$ cat src/rtl/mmio_bus_ctrl_if.sv
// mmio_bus_ctrl_if: the CPU-side request/ready bus, the RAM port and the
// keyboard receiver push port, bundled for the MMIO controller.
// The slave modport is the controller's view; master is the surrounding system.
interface mmio_bus_ctrl_if #(
    parameter int DATA_W = 32,
    parameter int ADDR_W = 32,
    parameter int RAM_AW = 7
);
    logic              cpu_req;
    logic              cpu_wr;
    logic [ADDR_W-1:0] cpu_addr;
    logic [DATA_W-1:0] cpu_wdata;
    logic [DATA_W-1:0] cpu_rdata;
    logic              cpu_ready;
    logic              cpu_err;
    logic              ram_we;
    logic [RAM_AW-1:0] ram_addr;
    logic [DATA_W-1:0] ram_wdata;
    logic [DATA_W-1:0] ram_rdata;
    logic              kbd_valid;
    logic [7:0]        kbd_code;

    modport slave (
        input  cpu_req, cpu_wr, cpu_addr, cpu_wdata, ram_rdata, kbd_valid, kbd_code,
        output cpu_rdata, cpu_ready, cpu_err, ram_we, ram_addr, ram_wdata
    );

    modport master (
        output cpu_req, cpu_wr, cpu_addr, cpu_wdata, ram_rdata, kbd_valid, kbd_code,
        input  cpu_rdata, cpu_ready, cpu_err, ram_we, ram_addr, ram_wdata
    );
endinterface

$ cat src/rtl/mmio_bus_ctrl.sv
// mmio_bus_ctrl: registered request/ready MMIO controller in front of the
// data RAM (with configurable wait states), a keyboard scan-code FIFO with
// DATA/STATUS registers, and an error response for unmapped addresses.
// Optional feature macro: MMIO_KBD_IRQ_EN adds the kbd_irq output and the
// irq-enable bit (STATUS bit3).
module mmio_bus_ctrl #(
    parameter int          DATA_W    = 32,
    parameter int          ADDR_W    = 32,
    parameter int          MEM_BYTES = 512,
    parameter int          RAM_WAIT  = 1,
    parameter logic [31:0] KBD_BASE  = 32'h0000_0200,
    parameter int          KBD_DEPTH = 8
) (
    input  logic           clk,
    input  logic           rst,
    mmio_bus_ctrl_if.slave bus
`ifdef MMIO_KBD_IRQ_EN
    ,
    output logic           kbd_irq
`endif
);

    localparam int RAM_AW = $clog2(MEM_BYTES) - 2;
    localparam int PTR_W  = $clog2(KBD_DEPTH);
    localparam int CNT_W  = PTR_W + 1;

    localparam logic [ADDR_W-1:0] MEM_LIMIT  = ADDR_W'(MEM_BYTES);
    localparam logic [ADDR_W-1:0] KBD_DATA_A = ADDR_W'(KBD_BASE);
    localparam logic [ADDR_W-1:0] KBD_STAT_A = ADDR_W'(KBD_BASE + 32'd4);
    localparam logic [CNT_W-1:0]  FIFO_FULL  = CNT_W'(KBD_DEPTH);

    typedef enum logic [1:0] {
        IDLE,
        RAM_ACC,
        RESP
    } state_t;

    state_t              state_q, state_d;
    logic [3:0]          waitCnt_q, waitCnt_d;
    logic [RAM_AW-1:0]   ramAddr_q, ramAddr_d;
    logic [DATA_W-1:0]   ramWdata_q, ramWdata_d;
    logic [DATA_W-1:0]   rdata_q, rdata_d;
    logic                isWrite_q, isWrite_d;
    logic                err_q, err_d;

    logic [7:0]          kbdMem_q [KBD_DEPTH];
    logic [PTR_W-1:0]    wrPtr_q, wrPtr_d;
    logic [PTR_W-1:0]    rdPtr_q, rdPtr_d;
    logic [CNT_W-1:0]    count_q, count_d;
    logic                overflow_q, overflow_d;

`ifdef MMIO_KBD_IRQ_EN
    logic                irqEn_q, irqEn_d;
    logic                kbdIrq_q;
`endif

    logic [ADDR_W-1:0]   wordAddr;
    logic                ramHit;
    logic                kbdDataHit;
    logic                kbdStatHit;
    logic                fifoEmpty;
    logic                fifoFull;
    logic                popReq;
    logic                pushOk;
    logic                ovfClear;
    logic [DATA_W-1:0]   statusWord;

    assign wordAddr   = {bus.cpu_addr[ADDR_W-1:2], 2'b00};
    assign ramHit     = bus.cpu_addr < MEM_LIMIT;
    assign kbdDataHit = (wordAddr == KBD_DATA_A);
    assign kbdStatHit = (wordAddr == KBD_STAT_A);
    assign fifoEmpty  = (count_q == '0);
    assign fifoFull   = (count_q == FIFO_FULL);

    // Assemble the STATUS register view from the live FIFO state.
    always_comb begin
        statusWord       = '0;
        statusWord[0]    = fifoEmpty;
        statusWord[1]    = fifoFull;
        statusWord[2]    = overflow_q;
`ifdef MMIO_KBD_IRQ_EN
        statusWord[3]    = irqEn_q;
`endif
        statusWord[15:8] = 8'(count_q);
    end

    // Access FSM: decode in IDLE, count RAM wait states, then give one ready cycle.
    always_comb begin
        state_d    = state_q;
        waitCnt_d  = waitCnt_q;
        ramAddr_d  = ramAddr_q;
        ramWdata_d = ramWdata_q;
        rdata_d    = rdata_q;
        isWrite_d  = isWrite_q;
        err_d      = err_q;
        popReq     = 1'b0;
        ovfClear   = 1'b0;
`ifdef MMIO_KBD_IRQ_EN
        irqEn_d    = irqEn_q;
`endif
        case (state_q)
            IDLE: begin
                if (bus.cpu_req) begin
                    isWrite_d = bus.cpu_wr;
                    err_d     = 1'b0;
                    rdata_d   = '0;
                    if (ramHit) begin
                        state_d   = RAM_ACC;
                        waitCnt_d = 4'(RAM_WAIT);
                        ramAddr_d = bus.cpu_addr[RAM_AW+1:2];
                        if (bus.cpu_wr) begin
                            ramWdata_d = bus.cpu_wdata;
                        end
                    end else if (kbdDataHit) begin
                        state_d = RESP;
                        if (!bus.cpu_wr && !fifoEmpty) begin
                            rdata_d = DATA_W'(kbdMem_q[rdPtr_q]);
                            popReq  = 1'b1;
                        end
                    end else if (kbdStatHit) begin
                        state_d = RESP;
                        if (!bus.cpu_wr) begin
                            rdata_d = statusWord;
                        end else begin
                            ovfClear = bus.cpu_wdata[2];
`ifdef MMIO_KBD_IRQ_EN
                            irqEn_d  = bus.cpu_wdata[3];
`endif
                        end
                    end else begin
                        state_d = RESP;
                        err_d   = 1'b1;
                    end
                end
            end
            RAM_ACC: begin
                if (waitCnt_q == 4'd0) begin
                    state_d = RESP;
                    if (!isWrite_q) begin
                        rdata_d = bus.ram_rdata;
                    end
                end else begin
                    waitCnt_d = waitCnt_q - 4'd1;
                end
            end
            RESP: begin
                state_d = IDLE;
            end
            default: begin
                state_d = IDLE;
            end
        endcase
    end

    // FIFO bookkeeping: a pop frees a slot in the same cycle, so a push into a
    // full FIFO alongside a pop is accepted; overflow set beats a clear.
    always_comb begin
        wrPtr_d    = wrPtr_q;
        rdPtr_d    = rdPtr_q;
        count_d    = count_q;
        overflow_d = overflow_q;
        pushOk     = bus.kbd_valid && (!fifoFull || popReq);
        if (pushOk) begin
            wrPtr_d = wrPtr_q + PTR_W'(1);
        end
        if (popReq) begin
            rdPtr_d = rdPtr_q + PTR_W'(1);
        end
        case ({pushOk, popReq})
            2'b10:   count_d = count_q + CNT_W'(1);
            2'b01:   count_d = count_q - CNT_W'(1);
            default: count_d = count_q;
        endcase
        if (ovfClear) begin
            overflow_d = 1'b0;
        end
        if (bus.kbd_valid && fifoFull && !popReq) begin
            overflow_d = 1'b1;
        end
    end

    // State and datapath registers; reset abandons any access in flight.
    always_ff @(posedge clk or posedge rst) begin
        if (rst) begin
            state_q    <= IDLE;
            waitCnt_q  <= '0;
            ramAddr_q  <= '0;
            ramWdata_q <= '0;
            rdata_q    <= '0;
            isWrite_q  <= 1'b0;
            err_q      <= 1'b0;
            wrPtr_q    <= '0;
            rdPtr_q    <= '0;
            count_q    <= '0;
            overflow_q <= 1'b0;
        end else begin
            state_q    <= state_d;
            waitCnt_q  <= waitCnt_d;
            ramAddr_q  <= ramAddr_d;
            ramWdata_q <= ramWdata_d;
            rdata_q    <= rdata_d;
            isWrite_q  <= isWrite_d;
            err_q      <= err_d;
            wrPtr_q    <= wrPtr_d;
            rdPtr_q    <= rdPtr_d;
            count_q    <= count_d;
            overflow_q <= overflow_d;
        end
    end

    // Scan-code storage; contents need no reset because the count gates reads.
    always_ff @(posedge clk) begin
        if (pushOk) begin
            kbdMem_q[wrPtr_q] <= bus.kbd_code;
        end
    end

`ifdef MMIO_KBD_IRQ_EN
    // Interrupt request: pending codes or overflow, gated by the enable bit.
    always_ff @(posedge clk or posedge rst) begin
        if (rst) begin
            irqEn_q  <= 1'b1;
            kbdIrq_q <= 1'b0;
        end else begin
            irqEn_q  <= irqEn_d;
            kbdIrq_q <= irqEn_d && ((count_d != '0) || overflow_d);
        end
    end

    assign kbd_irq = kbdIrq_q;
`endif

    assign bus.cpu_ready = (state_q == RESP);
    assign bus.cpu_err   = err_q && (state_q == RESP);
    assign bus.cpu_rdata = rdata_q;
    assign bus.ram_we    = (state_q == RAM_ACC) && (waitCnt_q == 4'd0) && isWrite_q;
    assign bus.ram_addr  = ramAddr_q;
    assign bus.ram_wdata = ramWdata_q;

endmodule

$ cat src/flat_wrapper.sv
// flat-port wrapper written by rule: the top's interface ports become plain ports
module mmio_bus_ctrl_flat 
#(
    parameter int          DATA_W    = 32,
    parameter int          ADDR_W    = 32,
    parameter int          MEM_BYTES = 512,
    parameter int          RAM_WAIT  = 1,
    parameter logic [31:0] KBD_BASE  = 32'h0000_0200,
    parameter int          KBD_DEPTH = 8
)
  (clk, rst, bus_cpu_req, bus_cpu_wr, bus_cpu_addr, bus_cpu_wdata, bus_ram_rdata, bus_kbd_valid, bus_kbd_code, bus_cpu_rdata, bus_cpu_ready, bus_cpu_err, bus_ram_we, bus_ram_addr, bus_ram_wdata);
  mmio_bus_ctrl_if #(.DATA_W(DATA_W), .ADDR_W(ADDR_W), .RAM_AW((7))) bus_i ();
  input  logic clk;
  input  logic rst;
  input wire logic [$bits(bus_i.cpu_req)-1:0] bus_cpu_req;
  input wire logic [$bits(bus_i.cpu_wr)-1:0] bus_cpu_wr;
  input wire logic [$bits(bus_i.cpu_addr)-1:0] bus_cpu_addr;
  input wire logic [$bits(bus_i.cpu_wdata)-1:0] bus_cpu_wdata;
  input wire logic [$bits(bus_i.ram_rdata)-1:0] bus_ram_rdata;
  input wire logic [$bits(bus_i.kbd_valid)-1:0] bus_kbd_valid;
  input wire logic [$bits(bus_i.kbd_code)-1:0] bus_kbd_code;
  output wire logic [$bits(bus_i.cpu_rdata)-1:0] bus_cpu_rdata;
  output wire logic [$bits(bus_i.cpu_ready)-1:0] bus_cpu_ready;
  output wire logic [$bits(bus_i.cpu_err)-1:0] bus_cpu_err;
  output wire logic [$bits(bus_i.ram_we)-1:0] bus_ram_we;
  output wire logic [$bits(bus_i.ram_addr)-1:0] bus_ram_addr;
  output wire logic [$bits(bus_i.ram_wdata)-1:0] bus_ram_wdata;
  assign bus_i.cpu_req = bus_cpu_req;
  assign bus_i.cpu_wr = bus_cpu_wr;
  assign bus_i.cpu_addr = bus_cpu_addr;
  assign bus_i.cpu_wdata = bus_cpu_wdata;
  assign bus_i.ram_rdata = bus_ram_rdata;
  assign bus_i.kbd_valid = bus_kbd_valid;
  assign bus_i.kbd_code = bus_kbd_code;
  assign bus_cpu_rdata = bus_i.cpu_rdata;
  assign bus_cpu_ready = bus_i.cpu_ready;
  assign bus_cpu_err = bus_i.cpu_err;
  assign bus_ram_we = bus_i.ram_we;
  assign bus_ram_addr = bus_i.ram_addr;
  assign bus_ram_wdata = bus_i.ram_wdata;
  mmio_bus_ctrl #(.DATA_W(DATA_W), .ADDR_W(ADDR_W), .MEM_BYTES(MEM_BYTES), .RAM_WAIT(RAM_WAIT), .KBD_BASE(KBD_BASE), .KBD_DEPTH(KBD_DEPTH)) u_core (.clk(clk), .rst(rst), .bus(bus_i));
endmodule
$ cat config.mk
export PLATFORM = ihp-sg13g2
export DESIGN_NAME = mmio_bus_ctrl_flat
export DESIGN_NICKNAME = d
export VERILOG_FILES = /design/src/rtl/mmio_bus_ctrl_if.sv /design/src/rtl/mmio_bus_ctrl.sv /design/src/flat_wrapper.sv
export SDC_FILE = /design/constraint.sdc
export NUM_CORES = 1
export LEC_CHECK = 0
export BUFFER_PORTS_ARGS = -buffer_cell sg13g2_buf_4
export CAP_MARGIN = 20
export CORE_MARGIN = 20
export CORE_UTILIZATION = 54
export DETAILED_ROUTE_END_ITERATION = 8
export PLACE_DENSITY_LB_ADDON = 0.25
export SYNTH_ARGS = -nofsm -noshare
export SYNTH_HDL_FRONTEND = slang
export SYNTH_SLANG_ARGS = --single-unit
$ cat constraint.sdc
create_clock -name clk -period 2.9 [get_ports clk]
set_input_delay 0.58 -clock clk [delete_from_list [all_inputs] [get_ports clk]]
set_output_delay 0.58 -clock clk [all_outputs]
set_load 0.05 [all_outputs]
Word level (Yosys, flattened, before mapping):

Memories as Yosys holds them, arrays and structs flattened.
Cells that the tools add are included.

* order comparisons: 1
* add/subtract/negate cells: 5
* bitwise logic cells: 0
* multiplexer cells: 36
* reductions and logical operators: 24
* multipliers: 0
* div/mod/pow operators: 0
* shift-type cells: 0
* equality and inequality tests: 12

Operators by type and width (number)
* 2-to-1 mux 32 bit: 6
* case mux 32 bit (2 select lines): 1
* equality test 30 x 8 -> 1 bit (second input constant): 2
* < comparator 32 x 10 -> 1 bit (second input constant): 1
* 2-to-1 mux 1 bit: 18
* case mux 4 bit (2 select lines): 2
* 2-to-1 mux 12 bit: 1
* 2-to-1 mux 4 bit: 3
* AND reduction 4 bit: 3
* logical NOT 4 bit: 2
* 2-to-1 mux 8 bit: 1
* subtractor 4 x 1 -> 4 bit (second input constant): 2
* logical AND 1 bit: 7
* adder 3 x 1 -> 3 bit (second input constant): 2
* 2-to-1 mux 2 bit: 3
* inequality test 2 bit (second input constant): 3
* nonzero test 2 bit: 3
* adder 4 x 1 -> 4 bit (second input constant): 1
* equality test 2 x 1 -> 1 bit (second input constant): 2
* equality test 2 bit (second input constant): 2
* equality test 4 bit (second input constant): 1
* logical NOT 1 bit: 4
* inequality test 2 x 1 -> 1 bit (second input constant): 2
* case mux 2 bit (2 select lines): 1
* other kinds (4): 5

* flip-flop bits (word level): 90
* ROM bits: 0
* memories kept: 1
* input port bits: 109
* bits in latches: 0
* word-level logic and storage cells: 90
* output and inout bits: 74
* memory bits (writable): 64

Memory list
* u_core.kbdMem_q: words 8, bits a word 8, read ports 1, clocked after memory_dff 0, wr ports 1, line mmio_bus_ctrl.sv:46 `logic [7:0] kbdMem_q [KBD_DEPTH];`

Logic depth before layout (Yosys ltp):

Gate-level depths: netlist (run 1).

* depth after elaboration: 12
* depth in mapped cells: 8
* mapped depth without buffers: 5

Least setup slack after synthesis (run 1):

Ideal clock, no wire load.

* path type: in2reg
* start: input bus_cpu_addr[18]
* end: register u_core.ramWdata_q[0] (netlist: u_core.bus.ram_wdata[0])
* path buffers: 3
* path slack: 1.121 ns
* stages: 8
* setup time: 0.123 ns
* required time: 2.777 ns
* arrival: 1.655 ns
* cell sequence: nor4_2 > nand4_1 > nor4_2 > buf_8 > and2_2 > buf_8 > buf_16 > mux2_1

* cells in the longest elaborated chain, start to end: 2

RTL lines
* start, declared: line flat_wrapper.sv:17 `input wire logic [$bits(bus_i.cpu_addr)-1:0] bus_cpu_addr;`
* < comparator 32 x 10 -> 1 bit: line mmio_bus_ctrl.sv:69 `assign ramHit = bus.cpu_addr < MEM_LIMIT;`
* AND reduction 4 bit (no line)
* end signal, assigned: line mmio_bus_ctrl.sv:200 `ramWdata_q <= ramWdata_d;`
* end, declared: line mmio_bus_ctrl.sv:41 `logic [DATA_W-1:0] ramWdata_q, ramWdata_d;`

Every way passes these cells.
A chain may end at the register's enable or synchronous reset.

Worst setup path after layout (run 1):

* start: register u_core.count_q[1]
* end: memory u_core.kbdMem_q[1][7]

* cells in the longest elaborated chain, start to end: 12
* elaborated cells between the ends (all ways): 14
* classes of those cells: eq/ne (1); mux (7); reduce/logical (6)

RTL lines
* start, declared: line mmio_bus_ctrl.sv:49 `logic [CNT_W-1:0] count_q, count_d;`
* start signal, assigned: line mmio_bus_ctrl.sv:206 `count_q <= count_d;`
* logical NOT 4 bit: line mmio_bus_ctrl.sv:72 `assign fifoEmpty = (count_q == '0);`
* logical NOT 1 bit: line mmio_bus_ctrl.sv:116 `if (!bus.cpu_wr && !fifoEmpty) begin`
* logical AND 1 bit: line mmio_bus_ctrl.sv:116
* 2-to-1 mux 1 bit: line mmio_bus_ctrl.sv:116
* 2-to-1 mux 1 bit: line mmio_bus_ctrl.sv:114 `end else if (kbdDataHit) begin`
* 2-to-1 mux 1 bit: line mmio_bus_ctrl.sv:107 `if (ramHit) begin`
* 2-to-1 mux 1 bit: line mmio_bus_ctrl.sv:103 `if (bus.cpu_req) begin`
* 2-to-1 mux 1 bit: line mmio_bus_ctrl.sv:101 `case (state_q)`
* logical OR 1 bit *: line mmio_bus_ctrl.sv:162 `pushOk = bus.kbd_valid && (!fifoFull || popReq);`
* logical AND 1 bit *: line mmio_bus_ctrl.sv:162
* 2-to-1 mux 1 bit *: line mmio_bus_ctrl.sv:213 `if (pushOk) begin`
* 2-to-1 mux 1 bit (not written as such) *: line mmio_bus_ctrl.sv:214 `kbdMem_q[wrPtr_q] <= bus.kbd_code;`
* end, declared: line mmio_bus_ctrl.sv:46

Every way passes the cells marked *; elsewhere a longest branch is shown, timed or not.

==> results by group, run 1 <==
GRT
  – Number of global-route vias before repair: 5639
  – First-pass GRT wire length: 44.0 mm
  – GRT Overall Usage: 10.2%
  – Gr ovfl total: 0
  – Largest net degree at the start of global routing: 17
  – Initial antenna violation count: 0

Power
  – Net load switching power: 1.98 mW
  – Pwr Density: 479 nW/um^2
  – Logic pwr share: 21.8%
  – P_leak: 540 nW
  – Clock share of power: 28.4%
  – VDD IR-drop max: 8.95 mV
  – Switching part of the total: 23.7%
  – Reg power frac: 49.8%
  – Internal power: 6.38 mW

Timing
  – Slew @ Worst Pin: 0.782 ns
  – Fin. max-slew vios: 0
  – Post-layout minimum cycle time: 2.00 ns
  – Max-fanout violation count: 1
  – RSZ-0062 raised after global routing: no
  – Clock skew: 0.0101 ns
  – Final Cycle Share: 68.8%
  – Finish-stage setup viols: 0
  – Max_slew headroom: 68.8%
  – Setup tns final: 0 ns
  – Final hold vios: 0
  – Worst Setup Slack, final: 0.904 ns
  – Max Freq: 0.501 GHz

Setup path
  – Critical path, cell by cell: nor4_1 > nor3_1 > and4_1 > buf_1 > o21ai_1 > mux2_1
  – Critical path data required time: 3.14 ns
  – CP Capture Type: flip-flop
  – CP max-delay cell: o21ai_1
  – R2r setup slk: 0.90 ns
  – Worst path max stage delay: 0.59 ns
  – Worst endpoint data arrival time: 2.24 ns
  – Startpoint Class: flip-flop
  – CP max FO: 8
  – Critical path class: flip-flop to flip-flop

Die
  – Row cnt: 40
  – Die height: 196 microns
  – Die Area: 38300 sq um
  – IO Count: 183
  – Core Region: 23400 sq um
  – Die width: 196 microns
  – Initial Util: 55.8%
  – N_taps: 0

Clock network
  – Post-CTS Hold Buffers: 0
  – Clk sinks: 154
  – CTS resizes: 0
  – H-tree levels: 5
  – CTS tree: built
  – Clk Tree Root Cell: buf_8
  – CTS Buffer Depth: 3
  – Latest clock arrival within the worst-skew pair: 0.37 ns
  – CTS clk-pin slew, worst paths: 0.03 ns
  – CTS Buf Count: 49
  – Setup bufs post-CTS: 0

Status
  – Status: complete, but fails checks
  – Failing checks: fanout limit

Synthesis
  – Post-synth top cells: dfrbpq_1 (154), mux2_1 (118), o21ai_1 (37), nand3_1 (31), inv_1 (29)
  – Mux cell area share after synthesis: 21.0%
  – Top post-synthesis cells by area: dfrbpq_1 (58%), mux2_1 (16%), mux4_1 (4.7%), o21ai_1 (2.6%), nand3_1 (2.2%)
  – Compound-gate portion of the synthesized area: 5.74%
  – Main combinational cell family by area after synthesis: multiplexers
  – Mapped Cells: 571
  – Top cell type's share of synthesized area: 57.7%
  – XOR/XNOR Fraction of Synth Area: 0.444%
  – Top-count cell post-synth: dfrbpq_1
  – Mapped Area: 13100 sq um
  – Synth Flop Type: dfrbpq_1
  – Avg Synthesized Cell Area: 22.9 sq um
  – Area leader, netlist: dfrbpq_1
  – Sequential element share of the synthesized area: 57.7%
  – Synth Warn #: 1
  – Synthesis-stage register bit count: 154
  – Simple-gate share of the synthesized area: 9.46%
  – Distinct cell type count after synthesis: 35

Placement
  – IO buf count: 180
  – Gpl congestion: 0.648
  – Dpl hpwl: 22.2 mm
  – Post-place setup slack: 0.522 ns

Route
  – Drt drc: 0
  – Wire length per cell: 33.5 microns
  – Post-route ant nets: 0
  – Pre-antenna DRT Iters: 4
  – Vias per std cell: 6.17
  – Via total after detailed routing: 5354
  – Initial DRC Count: 289
  – Total wire length: 29.1 mm

Layout
  – Antenna cells: 0
  – Fin nets: 973
  – Share of layout cells above drive strength 1: 27.8%
  – Area growth from synthesis to layout: 33.5%

Hold path
  – Hold Crit Class: flip-flop to flip-flop

Flow run
  – Max Cap Violations: 0
## placed cells by master (no fill, tap or decap)
cell and instances:
buf_1 45, a22oi_1 10, dfrbpq_1 154, mux4_1 16, and4_1 4, nor2_1 17
or2_1 1, inv_1 35, nand4_1 6, nor2b_1 5, and3_1 4, nand2b_1 3
a21oi_2 1, o21ai_1 37, a21o_1 7, mux2_1 118, nand2_2 2, buf_16 16
or3_1 1, buf_8 33, nor4_1 7, nand2_1 9, nor4_2 5, a221oi_1 4
and2_1 18, buf_2 2, buf_4 180, xnor2_1 4, a21oi_1 16, or3_2 1
tiehi 64, nor3_1 10, nand3_1 31, and2_2 1, nand3b_1 1
## final cells by class
| type | instances | area [sq um] |
|---|---|---|
| fillers | 903 | 5980 |
| multi-input cells | 339 | 4800 |
| clock buffers | 49 | 1500 |
| flip-flops and latches | 154 | 7540 |
| repair buffers | 227 | 2960 |
| clock inverters | 6 | 32.7 |
| tie cells | 64 | 464 |
| inverters | 29 | 158 |
## routing by layer
layer | share of wire (%) | wire, microns | global-route usage [%] | vias to the layer above
Metal5 | 0 | 0 | 0 | -
Metal4 | 2.6 | 767 | 0 | 0
Metal1 | - | - | - | 2709
Metal2 | 54 | 15700 | 26.8 | 2533
Metal3 | 44 | 12700 | 15.3 | 112
## path summary, 6_finish.rpt
kind                                    from                        to  cells after the start
setup / recovery           u_core.count_q[1]     u_core.kbdMem_q[1][7]                      6
hold / removal                  u_core.err_q              u_core.err_q                      2
setup reg to reg           u_core.count_q[1]     u_core.kbdMem_q[1][7]                      6
hold reg to reg                 u_core.err_q              u_core.err_q                      2
max in group asynchronous                rst         u_core.wrPtr_q[0]                      5
min in group asynchronous                rst  u_core.bus.ram_wdata[27]                      2
## stage by stage
stage / hold WS [ns] / utilization (%) / area, sq um / std cells / total power, mW
floorplan: 0.262 / - / 13500 / 634 / 5.35
global placement: 0.278 / 67.9 / 15900 / 813 / 5.88
detailed placement: 0.290 / 67.9 / 15900 / 813 / 5.98
CTS: 0.298 / 74.5 / 17500 / 868 / 8.38
global route: 0.308 / 74.5 / 17500 / 868 / 8.65
finish: 0.292 / 74.5 / 17500 / 868 / 8.36
## flip-flops by register name, indices dropped and copies added (netlist names), 2 cells and up
name and flops:
u_core.waitCnt_q 4, u_core.bus.ram_addr 7, u_core.wrPtr_q 3, u_core.bus.ram_wdata 32, u_core.kbdMem_q 64, u_core.state_q 2
u_core.bus.cpu_rdata 32, u_core.count_q 4, u_core.rdPtr_q 3
## logic make-up (layout without fill, tap and decap cells)
kind of cell | count (synthesis) | count (layout)
buffers and inverters | 77 | 311
and+or+nand+nor | 126 | 126
other | 1 | 64
DFF | 154 | 154
AOI/OAI and AO/OA | 75 | 75
xor gates and xnor gates | 4 | 4
muxes | 134 | 134
## power by group through the flow
stage	Combinational, mW	Clock [mW]	Sequential [mW]
global placement	1.74	0	4.14
CTS	1.83	2.38	4.16
global route	1.95	2.48	4.21
finish	1.82	2.38	4.16
floorplan	0.997	0	4.35
detailed placement	1.80	0	4.18
## critical path, delay by kind of cell, from the launching register on
family / cells / cell delay [ns]
AOI/OAI and AO/OA: 1 / 0.59
buffers and inverters: 1 / 0.14
DFF: 1 / 0.23
muxes: 1 / 0.29
and+or+nand+nor: 3 / 0.61
No activity file was read; power rests on OpenSTA's default activity.
==> run 2, diff against run 1 <==
Settings changed: CORE_UTILIZATION 54 to 49.
Clock period 2.9 ns to 1.7 ns, I/O delays scaled along.
==> results by group, run 2 (synthesis gave the netlist of run 1 again) <==
Layout
  – Filler cell count in the final layout: 1108 (+23%)
  – Commonest non-fill, non-tap cell in the layout: buf_4
  – Max reg flops: 64 (unchanged)
  – Fin cells: 893 (+2.9%)
  – Area growth from synthesis to layout: 36.4%
  – Design Area, Final: 17800 sq um (+2.2%)
  – Top reg by flops: u_core.kbdMem_q
  – Share of layout cells above drive strength 1: 29.0% (+1.2 points)
  – Antenna cells: 0 (unchanged)
  – Most frequent cells in the layout: buf_4 (182), dfrbpq_1 (154), mux2_1 (118)
  – Final Util: 68.9% (-5.6 points)
  – Fin nets: 998 (+2.6%)

Timing
  – Clock skew: 0.00521 ns (-0.00491 ns)
  – Setup tns final: 0 ns (unchanged)
  – Finish-stage setup viols: 0 (unchanged)
  – Fin. max-slew vios: 0 (unchanged)
  – Final Cycle Share: 93.8% (+25 points)
  – Max Freq: 0.627 GHz (+25%)
  – Worst Setup Slack, final: 0.105 ns (-0.798 ns)
  – Max-fanout violation count: 1 (unchanged)
  – Max_slew headroom: 87.0% (+18 points)
  – Post-layout minimum cycle time: 1.59 ns (-0.402 ns)
  – Final hold vios: 0 (unchanged)
  – Slew @ Worst Pin: 0.326 ns (-0.456 ns)
  – RSZ-0062 raised after global routing: no

Route
  – Post-route ant nets: 0 (unchanged)
  – DR WL Metal4: 444 microns (-42%)
  – Pre-antenna DRT Iters: 4 (unchanged)
  – Via total after detailed routing: 5401 (+0.88%)
  – Wire length on Metal2: 15.8 mm (+1.1%)
  – Total wire length: 29.0 mm (-0.26%)
  – Wire length per cell: 32.5 microns (-3.0%)
  – Drt drc: 0 (unchanged)
  – Vias per std cell: 6.05 (-1.9%)
  – Initial DRC Count: 218 (-25%)
  – Metal3 WL post-DR: 12.8 mm (+0.57%)

Setup path
  – Critical path depth in cells: 7 (+1)
  – Critical path data required time: 1.95 ns (-1.19 ns)
  – CP max FO: 8 (unchanged)
  – Startpoint Class: flip-flop
  – Critical path class: flip-flop to flip-flop
  – Worst endpoint data arrival time: 1.84 ns (-0.40 ns)
  – Worst path max stage delay: 0.23 ns (-0.36 ns)
  – Critical path, cell by cell: nor2_1 > nand2_2 > nor4_2 > and2_2 > buf_8 > buf_1 > mux2_1
  – Path depth of the worst reg2reg path: 7 (+1)
  – CP Capture Type: flip-flop
  – CP max-delay cell: and2_2
  – Critical path buffers and inverters: 2 (+1)
  – Crit path max-delay family: simple AND/OR/NAND/NOR gates

Power
  – Pwr Density: 806 nW/um^2 (+68%)
  – Clock share of power: 28.0% (-0.4 points)
  – Switching part of the total: 23.5% (-0.26 points)
  – Internal power: 11.0 mW (+73%)
  – VDD IR-drop max: 12.5 mV (+39%)
  – Reg power frac: 49.3% (-0.5 points)
  – P_leak: 673 nW (+25%)
  – Net load switching power: 3.37 mW (+70%)
  – Logic pwr share: 22.7% (+0.9 points)

GRT
  – Largest net degree at the start of global routing: 17 (unchanged)
  – GRT Overall Usage: 9.36% (-0.83 points)
  – Initial antenna violation count: 0 (unchanged)
  – First-pass GRT wire length: 43.9 mm (-0.21%)
  – Number of global-route vias before repair: 5811 (+3.1%)
  – Gr ovfl total: 0 (unchanged)

Clock network
  – Post-CTS Hold Buffers: 0 (unchanged)
  – Clk Tree Root Cell: buf_8
  – Setup bufs post-CTS: 0 (unchanged)
  – Clk sinks: 154 (unchanged)
  – CTS Buffer Depth: 3 (unchanged)
  – CTS clk-pin slew, worst paths: 0.03 ns (about the same)
  – CTS resizes: 0 (unchanged)
  – Latest clock arrival within the worst-skew pair: 0.37 ns (about the same)
  – H-tree levels: 5 (unchanged)
  – CTS tree: built
  – CTS Buf Count: 49 (unchanged)

Status
  – Status: complete, but fails checks
  – Failing checks: fanout limit

Die
  – N_taps: 0 (unchanged)
  – Die height: 203 microns (+4.0%)
  – Core Region: 25900 sq um (+11%)
  – Die Area: 41400 sq um (+8.1%)
  – Initial Util: 50.5% (-5.3 points)
  – Die width: 203 microns (+4.0%)
  – IO Count: 183 (unchanged)
  – Row cnt: 42 (+5.0%)

Placement
  – Post-place setup slack: -0.188 ns (-0.710 ns)
  – Placed inst area: 16300 sq um (+2.4%)
  – Cells after DPL: 838 (+3.1%)
  – Dpl hpwl: 22.5 mm (+1.4%)
  – Gpl congestion: 0.594 (-8.3%)
  – IO buf count: 180 (unchanged)

Hold path
  – Hold Crit Class: input pin to flip-flop
  – Min-Delay Path Depth: 3 (+1)

Flow run
  – Max Cap Violations: 0 (unchanged)
run 2: final cells by class:
cell class              instances  area, sq um  area share, %
clock buffers                  49         1500           8.43
clock inverters                 6         32.7          0.183
inverters                      29          160          0.895
multi-input cells             339         4800           26.9
flip-flops and latches        154         7540           42.3
tie cells                      64          464           2.60
repair buffers                252         3340           18.7
run 2: final timing paths:
path	slack [ns]	from	to
worst max register to register	0.11	u_core.state_q[1]	u_core.bus.ram_wdata[22]
worst max-delay path	0.11	u_core.state_q[1]	u_core.bus.ram_wdata[22]
worst min-delay path	0.14	bus_ram_rdata[24]	u_core.bus.cpu_rdata[24]
worst min register to register	0.30	u_core.waitCnt_q[3]	u_core.waitCnt_q[3]
max in group asynchronous	0.93	rst	u_core.wrPtr_q[2]
min in group asynchronous	0.23	rst	u_core.bus.cpu_rdata[19]
run 2: per-layer routing:
| metal | up-vias | global-route usage (%) | share of wire, % |
|---|---|---|---|
| Metal1 | 2762 | - | - |
| Metal2 | 2557 | 24.0 | 54 |
| Metal3 | 80 | 14.4 | 44 |
| Metal4 | 2 | 0.0849 | 1.5 |
| Metal5 | - | 0 | 0.010 |
run 2: worst register-to-register path, stage by stage, from the launching register on:
cell	delay, ns
dfrbpq_1	0.21
nor2_1	0.20
nand2_2	0.10
nor4_2	0.16
and2_2	0.23
buf_8	0.11
buf_1	0.23
mux2_1	0.23
run 2: power groups by stage:
| stage | combinational [mW] | clock, mW | sequential, mW |
|---|---|---|---|
| 6_report | 3.26 | 4.03 | 7.09 |
| 5_1_grt | 3.49 | 4.21 | 7.18 |
| 4_1_cts | 3.27 | 4.05 | 7.09 |
| 3_5_place_dp | 3.23 | 0 | 7.13 |
| 3_3_place_gp | 3.14 | 0 | 7.06 |
| 2_1_floorplan | 1.70 | 0 | 7.41 |
run 2: stage by stage:
step,hold slack [ns],power [mW]
6_report,0.137,14.4
4_1_cts,0.115,14.4
2_1_floorplan,0.262,9.11
5_1_grt,0.107,14.9
3_5_place_dp,0.292,10.4
3_3_place_gp,0.276,10.2
==> run 3, diff against run 2 <==
Settings changed: CORE_UTILIZATION 49 to 40, GPL_TIMING_DRIVEN set to 0.
==> results by group, run 3 (synthesis gave the netlist of run 1 again) <==
Status
  – Failing checks: fanout limit
  – Status: complete, but fails checks

Die
  – Die Area: 48800 sq um (+18%)
  – IO Count: 183 (unchanged)
  – Die width: 221 microns (+8.6%)
  – Core Region: 32100 sq um (+24%)
  – Initial Util: 40.8% (-9.7 points)
  – Row cnt: 47 (+12%)
  – N_taps: 0 (unchanged)
  – Die height: 221 microns (+8.6%)

Clock network
  – Clk Tree Root Cell: buf_8
  – Clk sinks: 154 (unchanged)
  – CTS clk-pin slew, worst paths: 0.03 ns (about the same)
  – CTS Buffer Depth: 3 (unchanged)
  – Latest clock arrival within the worst-skew pair: 0.37 ns (about the same)
  – CTS tree: built
  – H-tree levels: 5 (unchanged)
  – CTS Buf Count: 49 (unchanged)

GRT
  – Initial antenna violation count: 0 (unchanged)
  – First-pass GRT wire length: 43.7 mm (-0.66%)
  – GRT Overall Usage: 7.98% (-1.4 points)
  – Number of global-route vias before repair: 5697 (-2.0%)
  – Gr ovfl total: 0 (unchanged)
  – Largest net degree at the start of global routing: 17 (unchanged)

Timing
  – RSZ-0062 raised after global routing: no
  – Max-fanout violation count: 1 (unchanged)
  – Post-layout minimum cycle time: 1.58 ns (-0.0127 ns)
  – Fin. max-slew vios: 0 (unchanged)
  – Slew @ Worst Pin: 0.566 ns (+0.240 ns)
  – Setup tns final: 0 ns (unchanged)
  – Finish-stage setup viols: 0 (unchanged)
  – Max_slew headroom: 77.4% (-9.6 points)
  – Clock skew: 0.00922 ns (+0.00402 ns)
  – Worst Setup Slack, final: 0.118 ns (+0.0127 ns)
  – Final hold vios: 0 (unchanged)
  – Max Freq: 0.632 GHz (+0.80%)
  – Final Cycle Share: 93.0% (-0.75 points)

Setup path
  – Startpoint Class: flip-flop
  – Critical path data required time: 1.94 ns (about the same)
  – Critical path class: flip-flop to flip-flop
  – Worst endpoint data arrival time: 1.83 ns (about the same)
  – Worst path max stage delay: 0.22 ns (about the same)
  – Critical path, cell by cell: nor2_2 > nand2_2 > buf_2 > nor4_2 > buf_8 > and2_2 > buf_8 > buf_16 > buf_2 > mux2_1
  – CP max-delay cell: dfrbpq_1
  – CP max FO: 8 (unchanged)
  – CP Capture Type: flip-flop

Layout
  – Antenna cells: 0 (unchanged)
  – Share of layout cells above drive strength 1: 29.6% (+0.63 points)
  – Most frequent cells in the layout: buf_4 (177), dfrbpq_1 (154), mux2_1 (118)
  – Fin cells: 901 (+0.90%)
  – Design Area, Final: 17900 sq um (+0.41%)
  – Final Util: 55.9% (-13 points)
  – Max reg flops: 64 (unchanged)
  – Filler cell count in the final layout: 1636 (+48%)
  – Area growth from synthesis to layout: 37.0%
  – Fin nets: 1006 (+0.80%)
  – Top reg by flops: u_core.kbdMem_q
  – Commonest non-fill, non-tap cell in the layout: buf_4

Placement
  – Placed inst area: 16300 sq um (about the same)
  – IO buf count: 171 (-5.0%)
  – Dpl hpwl: 22.7 mm (+0.95%)
  – Post-place setup slack: -0.337 ns (-0.149 ns)
  – Gpl congestion: 0.526 (-11%)
  – Cells after DPL: 844 (+0.72%)

Power
  – Pwr Density: 799 nW/um^2 (-0.83%)
  – P_leak: 1040 nW (+55%)
  – VDD IR-drop max: 5.39 mV (-57%)

Flow run
  – Max Cap Violations: 0 (unchanged)

Route
  – Total wire length: 29.3 mm (+0.74%)
  – Drt drc: 0 (unchanged)
  – Vias per std cell: 5.89 (-2.6%)
  – Pre-antenna DRT Iters: 4 (unchanged)
  – Post-route ant nets: 0 (unchanged)
  – Initial DRC Count: 181 (-17%)
  – Via total after detailed routing: 5309 (-1.7%)
  – Wire length per cell: 32.5 microns (-0.16%)

Hold path
  – Hold Crit Class: input pin to flip-flop
run 3: changes by cell type in the layout (fill, tap and decap cells not counted), moves of 5 or more:
cell	before	now
buf_1	53	59
buf_8	44	36
buf_4	182	177
buf_2	6	18
run 3: final timing paths:
path,slack [ns],depth (start not counted),end,start
max reg2reg,0.12,10,u_core.bus.ram_wdata[12],u_core.state_q[0]
max,0.12,10,u_core.bus.ram_wdata[12],u_core.state_q[0]
min reg2reg,0.29,2,u_core.err_q,u_core.err_q
min in group asynchronous,0.35,3,u_core.bus.ram_wdata[5],rst
min,0.14,3,u_core.bus.cpu_rdata[31],bus_ram_rdata[31]
max in group asynchronous,0.76,5,u_core.bus.ram_wdata[12],rst
run 3: power by group:
group / switching (mW) / internal [mW]
clock network: 1.23 / 2.80
logic: 1.69 / 1.55
registers: 0.441 / 6.60
run 3: layout make-up:
cell class	instances	area (sq um)	share of cell area [%]
multi-input cells	339	4840	27.0
plain buffers	48	573	3.20
inverters	29	160	0.891
tie cells	64	464	2.59
flip-flops and latches	154	7540	42.1
repair buffers	212	2790	15.6
clock inverters	6	32.7	0.182
clock buffers	49	1500	8.40
run 3: per-layer routing:
metal	track usage [%]	routed length, microns	vias up
Metal4	0.137	578	2
Metal2	19.5	15100	2449
Metal5	0	50	-
Metal3	13.0	13500	81
Metal1	-	-	2777
run 3: worst max-delay path: cells and delay by family, from the launching register on:
| family | cells | cell delay, ns |
|---|---|---|
| multiplexers | 1 | 0.19 |
| flip-flops | 1 | 0.22 |
| buffers and inverters | 5 | 0.58 |
| AND/OR/NAND/NOR | 4 | 0.48 |
run 3: repair_timing:
| item | 4_1_cts | 5_1_grt |
|---|---|---|
| hold buffers | 0 | 0 |
| pin swaps | 0 | 1 |
| endpoints found under the setup margin | 42 | 82 |
| setup buffers | 0 | 2 |
| gates resized for setup | 7 | 7 |
run 3: metrics by stage:
stage	hold slack (ns)	total power [mW]
floorplan	0.262	9.11
global placement	0.277	10.1
detailed placement	0.278	10.3
CTS	0.117	14.4
global route	0.115	14.9
finish	0.138	14.3
